$ cat src/rtl/fpcvt_pkg.sv
// Shared constants, stage payload types and width check for the fpcvt pipeline.
// Latency: n/a (types and functions only).
// Backpressure: n/a.
package fpcvt_pkg;
    localparam int FP_DW = 13;
    localparam int FP_EW = 3;
    localparam int FP_MW = 5;
    localparam int EMAX  = (1 << FP_EW) - 1;
    localparam int LZW   = $clog2(FP_DW);

    typedef struct packed {
        logic              s;
        logic              fsat;
        logic [FP_DW-2:0]  mag;
    } s1_t;

    typedef struct packed {
        logic              s;
        logic              fsat;
        logic [FP_EW-1:0]  e;
        logic [FP_MW-1:0]  f;
        logic              r;
`ifdef FPCVT_RNE_EN
        logic              sticky;
`endif
    } s2_t;

    function automatic bit fpcvt_widths_ok(input int dw, input int ew, input int mw);
        return dw == mw + (1 << ew);
    endfunction
endpackage

$ cat src/rtl/fpcvt_lzc.sv
// Leading-zero counter; an all-zero input returns W.
// Latency: combinational.
// Backpressure: none.
module fpcvt_lzc #(
    parameter int W   = 12,
    parameter int LZW = 4
) (
    input  logic [W-1:0]   a_i,
    output logic [LZW-1:0] lz_o
);
    // Scan upwards so the highest set bit has the last word.
    always_comb begin
        lz_o = LZW'(W);
        for (int i = 0; i < W; i++) begin
            if (a_i[i]) lz_o = LZW'(W - 1 - i);
        end
    end
endmodule

$ cat src/rtl/fpcvt_pipe.sv
// Integer to sign/exponent/significand converter with saturation (FPCVT_RNE_EN selects round-to-nearest-even).
// Latency: 3 cycles, 1 sample/cycle.
// Backpressure: bubble-collapsing valid/ready; in_ready = ~v1 | adv1, output held while out_ready is low.
module fpcvt_pipe
    import fpcvt_pkg::*;
#(
    parameter int DW = FP_DW,
    parameter int EW = FP_EW,
    parameter int MW = FP_MW,
    parameter int CW = 8
) (
    input  logic          clk,
    input  logic          rst,
    input  logic          in_valid,
    output logic          in_ready,
    input  logic [DW-1:0] in_data,
    output logic          out_valid,
    input  logic          out_ready,
    output logic          out_s,
    output logic [EW-1:0] out_e,
    output logic [MW-1:0] out_f,
    output logic          out_sat,
    input  logic          clr_cnt,
    output logic [CW-1:0] sat_cnt
);
    // Stage payloads are sized in fpcvt_pkg, so overrides must agree with it.
    if (!fpcvt_widths_ok(DW, EW, MW) || DW != FP_DW || EW != FP_EW || MW != FP_MW) begin : g_bad_width
        $error("fpcvt_pipe: DW must equal MW + 2**EW and match fpcvt_pkg");
    end

    logic          v1_q, v2_q, v3_q;
    logic          ld1, ld2, ld3;
    s1_t           s1_d, s1_q;
    s2_t           s2_d, s2_q;
    logic          out_s_q, out_sat_q;
    logic [EW-1:0] out_e_q;
    logic [MW-1:0] out_f_q;
    logic [CW-1:0] sat_cnt_q;
    logic [LZW-1:0] lz;
    logic          inc, sat;
    logic [MW:0]   fsum;
    logic [EW:0]   esum;

    assign ld3      = ~v3_q | out_ready;
    assign ld2      = ~v2_q | ld3;
    assign ld1      = ~v1_q | ld2;
    assign in_ready = ld1;

    always_comb begin
        s1_d      = '0;
        s1_d.s    = in_data[DW-1];
        s1_d.mag  = in_data[DW-1] ? (~in_data[DW-2:0] + 1'b1) : in_data[DW-2:0];
        s1_d.fsat = in_data[DW-1] & ~(|in_data[DW-2:0]);
    end

    fpcvt_lzc #(.W(DW - 1), .LZW(LZW)) u_lzc (
        .a_i  (s1_q.mag),
        .lz_o (lz)
    );

    // Left-justify {mag,0}: the leading 1 lands at bit DW-1, F and r sit directly below it.
    always_comb begin
        s2_d      = '0;
        s2_d.s    = s1_q.s;
        s2_d.fsat = s1_q.fsat;
        if (lz <= LZW'(EMAX)) begin
            s2_d.e = EW'(EMAX) - EW'(lz);
            {s2_d.f, s2_d.r} = (MW + 1)'(({s1_q.mag, 1'b0} << lz) >> (DW - 1 - MW));
`ifdef FPCVT_RNE_EN
            s2_d.sticky = |((DW - 1 - MW)'({s1_q.mag, 1'b0} << lz));
`endif
        end else begin
            s2_d.f = s1_q.mag[MW-1:0];
        end
    end

    always_comb begin
`ifdef FPCVT_RNE_EN
        inc = s2_q.r & (s2_q.sticky | s2_q.f[0]);
`else
        inc = s2_q.r;
`endif
        fsum = {1'b0, s2_q.f} + {{MW{1'b0}}, inc};
        esum = {1'b0, s2_q.e} + {{EW{1'b0}}, fsum[MW]};
        sat  = esum[EW] | s2_q.fsat;
    end

    always_ff @(posedge clk) begin
        if (rst) begin
            v1_q      <= 1'b0;
            v2_q      <= 1'b0;
            v3_q      <= 1'b0;
            s1_q      <= '0;
            s2_q      <= '0;
            out_s_q   <= 1'b0;
            out_e_q   <= '0;
            out_f_q   <= '0;
            out_sat_q <= 1'b0;
        end else begin
            if (ld1) begin
                v1_q <= in_valid;
                if (in_valid) s1_q <= s1_d;
            end
            if (ld2) begin
                v2_q <= v1_q;
                if (v1_q) s2_q <= s2_d;
            end
            if (ld3) begin
                v3_q <= v2_q;
                if (v2_q) begin
                    out_s_q   <= s2_q.s;
                    out_sat_q <= sat;
                    out_e_q   <= sat ? '1 : esum[EW-1:0];
                    out_f_q   <= sat ? '1 : (fsum[MW] ? {1'b1, {(MW-1){1'b0}}} : fsum[MW-1:0]);
                end
            end
        end
    end

    always_ff @(posedge clk) begin
        if (rst || clr_cnt) begin
            sat_cnt_q <= '0;
        end else if (v3_q && out_ready && out_sat_q && !(&sat_cnt_q)) begin
            sat_cnt_q <= sat_cnt_q + 1'b1;
        end
    end

    assign out_valid = v3_q;
    assign out_s     = out_s_q;
    assign out_e     = out_e_q;
    assign out_f     = out_f_q;
    assign out_sat   = out_sat_q;
    assign sat_cnt   = sat_cnt_q;
endmodule

$ cat config.mk
export PLATFORM = ihp-sg13g2
export DESIGN_NAME = fpcvt_pipe
export DESIGN_NICKNAME = d
export VERILOG_FILES = /design/src/rtl/fpcvt_pkg.sv /design/src/rtl/fpcvt_lzc.sv /design/src/rtl/fpcvt_pipe.sv
export SDC_FILE = /design/constraint.sdc
export NUM_CORES = 1
export LEC_CHECK = 0
export BUFFER_PORTS_ARGS = -buffer_cell sg13g2_buf_2
export CORE_MARGIN = 24
export CORE_UTILIZATION = 58
export DETAILED_ROUTE_END_ITERATION = 8
export GPL_ROUTABILITY_DRIVEN = 0
export PLACE_DENSITY = 0.81
export SLEW_MARGIN = 40
export SYNTH_ARGS = -nofsm -noshare
export SYNTH_HDL_FRONTEND = slang
export SYNTH_HIERARCHICAL = 1
export SYNTH_SLANG_ARGS = --single-unit
$ cat constraint.sdc
create_clock -name clk -period 1.7 [get_ports clk]
set_input_delay 0.17 -clock clk [delete_from_list [all_inputs] [get_ports clk]]
set_output_delay 0.17 -clock clk [all_outputs]
set_load 0.005 [all_outputs]
==> results of run 1 <==
-- final timing paths --
kind | start | endpoint | slack (ns) | cells past startpoint
setup / recovery | s1_q[8]$_SDFFE_PP0P_ | s2_q[1]$_SDFFE_PP0P_ | 0.17 | 9
hold / removal | in_valid | v1_q$_SDFFE_PP0P_ | 0.11 | 3
hold reg to reg | s1_q[12]$_SDFFE_PP0P_ | s1_q[12]$_SDFFE_PP0P_ | 0.30 | 2
setup reg to reg | s1_q[8]$_SDFFE_PP0P_ | s2_q[1]$_SDFFE_PP0P_ | 0.17 | 9
-- worst max-delay path: stages, from the launching register on --
cell,delay [ns]
dfrbpq_1,0.23
or2_1,0.14
or3_1,0.14
a21oi_1,0.08
buf_1,0.19
mux2_1,0.21
mux2_1,0.14
mux2_1,0.12
o21ai_1,0.09
a21oi_1,0.07
-- sequential cells by signal, indices dropped and copies added, names as in the netlist --
signal	flops
sat_cnt	8
out_e	3
out_valid	1
v2_q	1
v1_q	1
out_sat	1
s2_q	10
out_f	5
s1_q	14
out_s	1
inc	1
-- per-stage QoR --
stage	utilization [%]	setup WS [ns]	total power [mW]	hold slack, ns
final	71.9	0.167	2.33	0.112
after floorplan	-	0.214	1.83	0.269
after global placement	70.1	0.260	1.90	0.290
after CTS	71.9	0.180	2.34	0.106
after global routing	71.9	0.0402	2.42	0.111
after detailed placement	70.1	0.195	1.91	0.291
-- where the power goes --
group          total, mW  switching, mW  internal (mW)
Clock              0.435          0.237          0.198
Sequential          1.56         0.0342           1.52
Combinational      0.341          0.164          0.177
-- per-layer routing --
| metal | wire, um | vias to the layer above | global-route usage, % |
|---|---|---|---|
| Metal1 | - | 1273 | - |
| Metal2 | 4740 | 1048 | 16.3 |
| Metal3 | 3600 | 36 | 9.24 |
| Metal4 | 132 | 0 | 0 |
| Metal5 | 0 | - | 0 |
-- cell usage in the layout, fill, tap and decap left out, types with 3 or more instances in the layout --
| cell type | n |
|---|---|
| dfrbpq_1 | 46 |
| tiehi | 46 |
| a21oi_1 | 45 |
| buf_2 | 37 |
| o21ai_1 | 33 |
| nand2_1 | 26 |
| nor2_1 | 23 |
| buf_1 | 20 |
| inv_1 | 19 |
| nor3_1 | 14 |
| mux2_1 | 11 |
| buf_4 | 10 |
| xnor2_1 | 9 |
| and2_1 | 8 |
| xor2_1 | 8 |
| or2_1 | 7 |
| nand3_1 | 7 |
| nand2b_1 | 7 |
| mux4_1 | 6 |
| nor2b_1 | 6 |
| nand3b_1 | 3 |
| and4_1 | 3 |
| nor3_2 | 3 |
-- final cells by class --
cell class                 instances  area, um2  share of cell area (%)
inverter                          17       92.5                    1.59
clock buffer                       9        131                    2.25
multi-input combinational        232       2480                    42.6
sequential                        46       2250                    38.7
timing repair buffer              59        519                    8.92
tie                               46        334                    5.74
clock inverter                     2       10.9                   0.187
-- cells by family after synthesis --
logic type	Yosys count	share of synthesized area (%)
compound gates	80	14.6
flops	46	44.8
other cells	1	0.144
mux	17	8.51
buf+inv	35	5.81
simple gates	118	21.2
xor+xnor	17	4.90
==> flow_summary_export.csv, run 1 <==
group,metric,value,unit
placement,post-dp-hpwl,6770,um
die,num_rows,23,
global_routing,grt_pass1_vias,2409,
run_status,status,"finished, final reports clean",
cells_and_area,layout.nets,429,
synthesis,yosys-top-cells-count,"46 x dfrbpq_1, 45 x a21oi_1, 33 x o21ai_1, 26 x nand2_1, 23 x nor2_1",
global_routing,grt_max_degree,9,
placement,portBuffers,37,
sta,finalClockSkew,0.00917,ns
pwr,p_per_area,401,mW/mm2
global_routing,grt_pass1_wl,14100,um
sta,worst_pin_slew,0.315,ns
sta,timing.slew.headroom,87.4,%
run,drv_cap,0,
drt,drt-total-wl,8480,um
die,n_tap_cell,0,
die,initial_core_util,62.1,%
cells_and_area,drive_gt1_share,12.9,%
global_routing,overflow,0,
clock_network,clock_latency,0.23,ns
sta,slew_viol_final,0,
clock_network,cts_setup_buffers,0,
drt,vias,2357,
setup_path,worstSetupStartpointType,"flop",
global_routing,track_usage,6.18,%
cells_and_area,antenna_cells,0,
sta,setup_violations,0,
placement,dpl_cell_area,0.00568,mm2
clock_network,cts.sinks,46,
drt,drt_iter0_drc,103,
placement,placed_cells,400,
drt,drtPass1Iterations,4,
drt,routedWlPerCell,20.6,um
synthesis,ys_seq_area_share,44.8,%
sta,drv_fanout,0,
cells_and_area,finish.instance_area,0.00582,mm2
synthesis,synth_top_area_cell,"dfrbpq_1",
drt,antenna_left,0,
sta,fin_crit_sh,90.1,%
synthesis,syn_area,0.00503,mm2
sta,fmax,653,MHz
synthesis,synth.distinct_cells,33,
synthesis,synthTopCellsByArea,"dfrbpq_1 45%, a21oi_1 8.1%, o21ai_1 6.0%",
synthesis,synth-seq-cells,46,
sta,hold_viol,0,
worst_hold_path,hp-class,"input pin to flop",
clock_network,clk_pin_slew,0.05,ns
pwr,p_leak,166,nW
setup_path,path_class,"flop to flop",
synthesis,syn_avg_cell_area,16.0,um2
synthesis,yosys_warnings,4,
die,dieArea,0.0199,mm2
setup_path,arrival,1.64,ns
clock_network,htree_levels,3,
global_routing,antenna_found_initial,0,
cells_and_area,fillers,405,
clock_network,cts_tree,"done",
clock_network,clock_tree.buffer_depth,2,
synthesis,synth_top_area_share,44.8,%
die,core,0.00810,mm2
clock_network,cts.repair.resized,0,
setup_path,path_max_fanout,8,
synthesis,ys.flop_type,"dfrbpq_1",
sta,grt_setup_unrepaired,"false",
clock_network,root_buffer,"buf_4",
setup_path,required,1.81,ns
sta,fin_crit,1.53,ns
pwr,ir_drop,5.44,mV
drt,via_per_inst,5.73,
cells_and_area,area_growth,15.7,%
die,die-height,141,um
clock_network,cts_hold_buf,0,
drt,drcViolationCount,0,
synthesis,synth.most_common_cell,"dfrbpq_1",
die,num_io_pins,38,
cells_and_area,fin_cells,411,
synthesis,synthCells,314,
die,die_w,141,um
sta,tns,0,ns
setup_path,endpoint_kind,"flop",
clock_network,cts_buffers,9,
Note: power is estimated with default switching activity, not from simulation.
==> run 2, diff against run 1 <==
Settings changed: CORE_UTILIZATION 58 to 60, CTS_BUF_LIST from default to sg13g2_buf_8, PLACE_DENSITY 0.81 to 0.84.
==> run 2 against run 1 <==
  * Core utilization rose by 2.5 points
  * First-iteration DRC count fell by 9.7%
  * Sequential cell count did not move
  * Non-clock buffer count rose by 3
  * Critical path type unchanged
  * Sequential power barely moved
  * Register-to-register slack improved by 0.02 ns
==> flow_summary_export.csv, run 2 (same netlist as run 1, synthesis figures left out) <==
group,metric,value,unit
die,die_w,140,um
setup_path,required,1.75,ns
global_routing,gr-usage-metal2,16.2,%
cells_and_area,antenna_cells,0,
clock_network,htree_levels,3,
setup_path,cp.buffers_inverters,2,
pwr,power.share.combinational,13.3,%
global_routing,top_usage_layer,"Metal2",
global_routing,grtUsagemetal4,0,%
pwr,finalPower,2.56,mW
pwr,clkPwrFrac,25.7,%
die,initial_core_util,63.5,%
setup_path,path_class,"flop to flop",
setup_path,cpMaxStageDelayCell,"dfrbpq_1",
drt,drt-total-wl,8650,um
sta,fin_crit,1.52,ns
die,n_tap_cell,0,
die,core,0.00793,mm2
sta,hold_viol,0,
setup_path,path_max_fanout,8,
clock_network,clock_latency,0.17,ns
worst_hold_path,hp-class,"input pin to flop",
setup_path,max_stage_delay,0.26,ns
drt,vias,2325,
sta,setup_violations,0,
clock_network,clock_tree.buffer_depth,2,
run_status,status,"finished, final reports clean",
clock_network,cts.repair.resized,0,
setup_path,cp_top_family,"buffers and inverters",
setup_path,endpoint_kind,"flop",
drt,drtPass1Iterations,4,
sta,tns,0,ns
clock_network,cts_hold_buf,0,
global_routing,grt_max_degree,9,
cells_and_area,area_growth,17.3,%
pwr,pwr-share-seq,61.1,%
clock_network,cts_tree,"done",
sta,grt_setup_unrepaired,"false",
sta,finalClockSkew,0.00475,ns
setup_path,arrival,1.57,ns
clock_network,cts_setup_buffers,0,
cells_and_area,largest_reg_flops,14,
clock_network,cts.sinks,46,
sta,fin_hold_ws,0.164,ns
placement,dpl_cell_area,0.00568,mm2
pwr,ir_drop,3.96,mV
cells_and_area,layout.nets,432,
placement,post-dp-hpwl,6950,um
drt,via_per_inst,5.62,
die,die-height,140,um
global_routing,grt_util_metal3,9.47,%
clock_network,root_buffer,"buf_8",
placement,post-place-ws,0.215,ns
sta,timing.slew.headroom,87.4,%
cells_and_area,largest-register,"s1_q",
setup_path,worstPathCellList,"nor2_1 > o21ai_1 > a21oi_1 > nor3_2 > buf_2 > buf_1 > mux4_1 > a221oi_1 > nor3_1",
pwr,p_int,2.09,mW
sta,slew_viol_final,0,
pwr,swShare,18.0,%
sta,fin_ws,0.184,ns
global_routing,antenna_found_initial,0,
cells_and_area,fin_cells,414,
drt,drcViolationCount,0,
clock_network,clk_pin_slew,0.03,ns
setup_path,worstSetupStartpointType,"flop",
cells_and_area,utilization,74.4,%
pwr,p_per_area,433,mW/mm2
die,num_io_pins,38,
placement,placed_cells,403,
run,drv_cap,0,
pwr,p_leak,155,nW
global_routing,grt_pass1_vias,2324,
drt,routedWlPerCell,20.9,um
placement,portBuffers,37,
die,dieArea,0.0195,mm2
cells_and_area,drive_gt1_share,12.6,%
drt,antenna_left,0,
global_routing,overflow,0,
cells_and_area,final_cell_mix,"46 x dfrbpq_1, 46 x tiehi, 45 x a21oi_1",
sta,drv_fanout,0,
cells_and_area,fillers,374,
cells_and_area,finish.instance_area,0.00590,mm2
sta,fin_crit_sh,89.2,%
die,num_rows,23,
drt,drt_iter0_drc,93,
sta,fmax,660,MHz
sta,worst_pin_slew,0.316,ns
global_routing,track_usage,6.23,%
clock_network,cts_buffers,9,
pwr,switching_power,0.461,mW
global_routing,grt_pass1_wl,13900,um
## run 2: cell count changes in the layout (fill, tap and decap cells not counted), sizes merged
cell / delta
buf: +3
## run 2: power by group through the flow
stage,Sequential [mW],Clock [mW],Combinational (mW)
2_1_floorplan,1.57,0,0.261
3_3_place_gp,1.57,0,0.324
3_5_place_dp,1.57,0,0.333
4_1_cts,1.56,0.672,0.334
5_1_grt,1.56,0.718,0.372
6_report,1.56,0.656,0.339
## run 2: worst paths after layout
check,from,to,slack [ns],depth (start not counted)
min reg2reg,s2_q[10]$_SDFFE_PP0P_,out_s$_SDFFE_PP0P_,0.30,2
max,s1_q[4]$_SDFFE_PP0P_,s2_q[2]$_SDFFE_PP0P_,0.18,9
max reg2reg,s1_q[4]$_SDFFE_PP0P_,s2_q[2]$_SDFFE_PP0P_,0.18,9
min,rst,s2_q[3]$_SDFFE_PP0P_,0.16,2
## run 2: area by class of cell
type                    instances  area (um2)  area share, %
repair buffers                 62         519           8.79
tie cells                      46         334           5.66
clock inverters                 2        10.9          0.185
flip-flops and latches         46        2250           38.2
clock buffers                   9         212           3.60
inverters                      17        92.5           1.57
multi-input cells             232        2480           42.0
## run 2: routing by layer
metal / wire length, um / share of wire (%)
Metal5: 0 / 0
Metal4: 169 / 2.0
Metal3: 3600 / 42
Metal2: 4890 / 56
## run 2: worst reg2reg max path: cells and delay by family, from the launching register on
kind,cells,stage delay (ns)
buffers and inverters,2,0.32
AOI/OAI and AO/OA,3,0.31
DFF,1,0.26
muxes,1,0.25
and+or+nand+nor,3,0.23
==> run 3, diff against run 2 <==
Settings changed: CORE_MARGIN 24 to 20.
==> run 3 against run 2 <==
  * Count of clock-buffer cells in the layout is the same
  * Hold slack gained 0.025 ns
  * Wire length shrank 1.1%
  * Total power grew 0.29%
  * Critical path depth is the same
  * Sequential share of layout area is essentially flat
  * First-iteration DRC count grew 15%
  * Die area shrank 11%
  * Worst setup slack lost 0.056 ns
  * Critical endpoint unchanged
  * Largest power group unchanged
  * Highest routed layer unchanged
==> flow_summary_export.csv, run 3 (same netlist as run 1, synthesis figures left out) <==
group,metric,value,unit
sta,grt_setup_unrepaired,"false",
global_routing,grt_pass1_wl,13900,um
clock_network,clock_latency,0.17,ns
cells_and_area,antenna_cells,0,
setup_path,rr_endpoint,"s2_q[2]$_SDFFE_PP0P_",
sta,worst_pin_slew,0.276,ns
drt,drt_iter0_drc,107,
die,dieArea,0.0173,mm2
global_routing,antenna_found_initial,0,
cells_and_area,fin_cells,413,
setup_path,cp_top_family,"simple AND/OR/NAND/NOR gates",
global_routing,track_usage,7.01,%
clock_network,cts_tree,"done",
sta,fmax,636,MHz
run_status,status,"finished, final reports clean",
die,die_w,132,um
die,initial_core_util,63.5,%
setup_path,cpMaxStageDelayCell,"dfrbpq_1",
die,num_io_pins,38,
setup_path,crit_start,"s1_q[8]$_SDFFE_PP0P_",
clock_network,cts_setup_buffers,0,
cells_and_area,largest-register,"s1_q",
drt,vias,2344,
worst_hold_path,holdCritStartpoint,"rst",
placement,post-dp-hpwl,6680,um
setup_path,cp.buffers_inverters,2,
clock_network,cts.sinks,46,
sta,tns,0,ns
setup_path,path_class,"flop to flop",
worst_hold_path,hold_path_end,"s2_q[3]$_SDFFE_PP0P_",
clock_network,clk_pin_slew,0.03,ns
pwr,p_per_area,435,mW/mm2
placement,placed_cells,402,
setup_path,endpoint_kind,"flop",
sta,setup_violations,0,
die,die-height,132,um
drt,drt-total-wl,8550,um
clock_network,htree_levels,3,
global_routing,overflow,0,
cells_and_area,layout.nets,431,
cells_and_area,drive_gt1_share,12.8,%
setup_path,worstSetupStartpointType,"flop",
sta,fin_crit_sh,92.5,%
worst_hold_path,hold_depth,2,
cells_and_area,fillers,359,
drt,drcViolationCount,0,
global_routing,grt_max_degree,9,
die,num_rows,23,
clock_network,root_buffer,"buf_8",
clock_network,cts_buffers,9,
setup_path,arrival,1.62,ns
sta,drv_fanout,0,
clock_network,clock_tree.buffer_depth,2,
cells_and_area,largest_reg_flops,14,
worst_hold_path,hp-class,"input pin to flop",
clock_network,cts.repair.resized,0,
cells_and_area,final_cell_mix,"46 x dfrbpq_1, 46 x tiehi, 45 x a21oi_1",
cells_and_area,regArea,0.00225,mm2
sta,timing.slew.headroom,89.0,%
drt,antenna_left,0,
setup_path,worstPathCellList,"or2_1 > or3_1 > a21oi_1 > buf_1 > buf_1 > nor2b_1 > mux4_1 > a221oi_1 > nor3_1",
setup_path,max_stage_delay,0.22,ns
setup_path,path_common_cell,"buf_1",
cells_and_area,area_growth,17.2,%
drt,drtPass1Iterations,4,
cells_and_area,multi_input_area,0.00248,mm2
global_routing,grt_pass1_vias,2271,
drt,routedWlPerCell,20.7,um
setup_path,r2r-start,"s1_q[8]$_SDFFE_PP0P_",
drt,via_per_inst,5.68,
setup_path,path_max_fanout,7,
pwr,ir_drop,3.49,mV
setup_path,required,1.75,ns
placement,portBuffers,37,
clock_network,cts_hold_buf,0,
pwr,p_leak,159,nW
die,n_tap_cell,0,
setup_path,r2r_slack,0.13,ns
die,core,0.00793,mm2
sta,hold_viol,0,
run,drv_cap,0,
sta,slew_viol_final,0,
setup_path,r2r_cells,9,
sta,fin_crit,1.57,ns
sta,finalClockSkew,0.00532,ns
## run 3: cell types whose count changed in the layout (fill, tap and decap cells not counted)
cell / previous run / this run
buf_1: 24 / 22
buf_2: 38 / 39
## run 3: power breakdown
| group | internal (mW) | switching [mW] | total, mW |
|---|---|---|---|
| registers | 1.53 | 0.0332 | 1.56 |
| logic | 0.174 | 0.164 | 0.338 |
| clock network | 0.392 | 0.271 | 0.663 |
## run 3: routing by layer
layer | vias to the layer above | wire length, um | global-route usage, %
Metal5 | - | 0 | 0
Metal4 | 0 | 244 | 0
Metal3 | 41 | 3570 | 10.1
Metal2 | 1023 | 4740 | 19.2
Metal1 | 1280 | - | -
## run 3: final cells by class
cell class / instances / share of cell area, %
Inverter: 17 / 1.57
Multi-Input combinational cell: 232 / 42.0
Timing Repair Buffer: 61 / 8.71
Clock buffer: 9 / 3.60
Tie cell: 46 / 5.66
Clock inverter: 2 / 0.185
Sequential cell: 46 / 38.2
## run 3: through the flow
step | hold slack, ns | cell area, um2 | setup slack [ns] | power (mW) | utilization [%]
after floorplan | 0.269 | 5360 | 0.214 | 1.83 | -
final | 0.188 | 5890 | 0.128 | 2.56 | 74.3
after detailed placement | 0.290 | 5670 | 0.170 | 1.91 | 71.5
after global routing | 0.181 | 5890 | 0.0706 | 2.65 | 74.3
after CTS | 0.175 | 5890 | 0.159 | 2.57 | 74.3
after global placement | 0.290 | 5670 | 0.254 | 1.90 | 71.5
## run 3: how the worst max path moves through the flow
stage / cells past startpoint / slack [ns] / end
floorplan: 9 / 0.21 / s2_q[3]$_SDFFE_PP0P_
global placement: 9 / 0.25 / s2_q[5]$_SDFFE_PP0P_
detailed placement: 9 / 0.17 / s2_q[2]$_SDFFE_PP0P_
CTS: 9 / 0.16 / s2_q[2]$_SDFFE_PP0P_
global route: 9 / 0.07 / s2_q[5]$_SDFFE_PP0P_
finish: 9 / 0.13 / s2_q[2]$_SDFFE_PP0P_
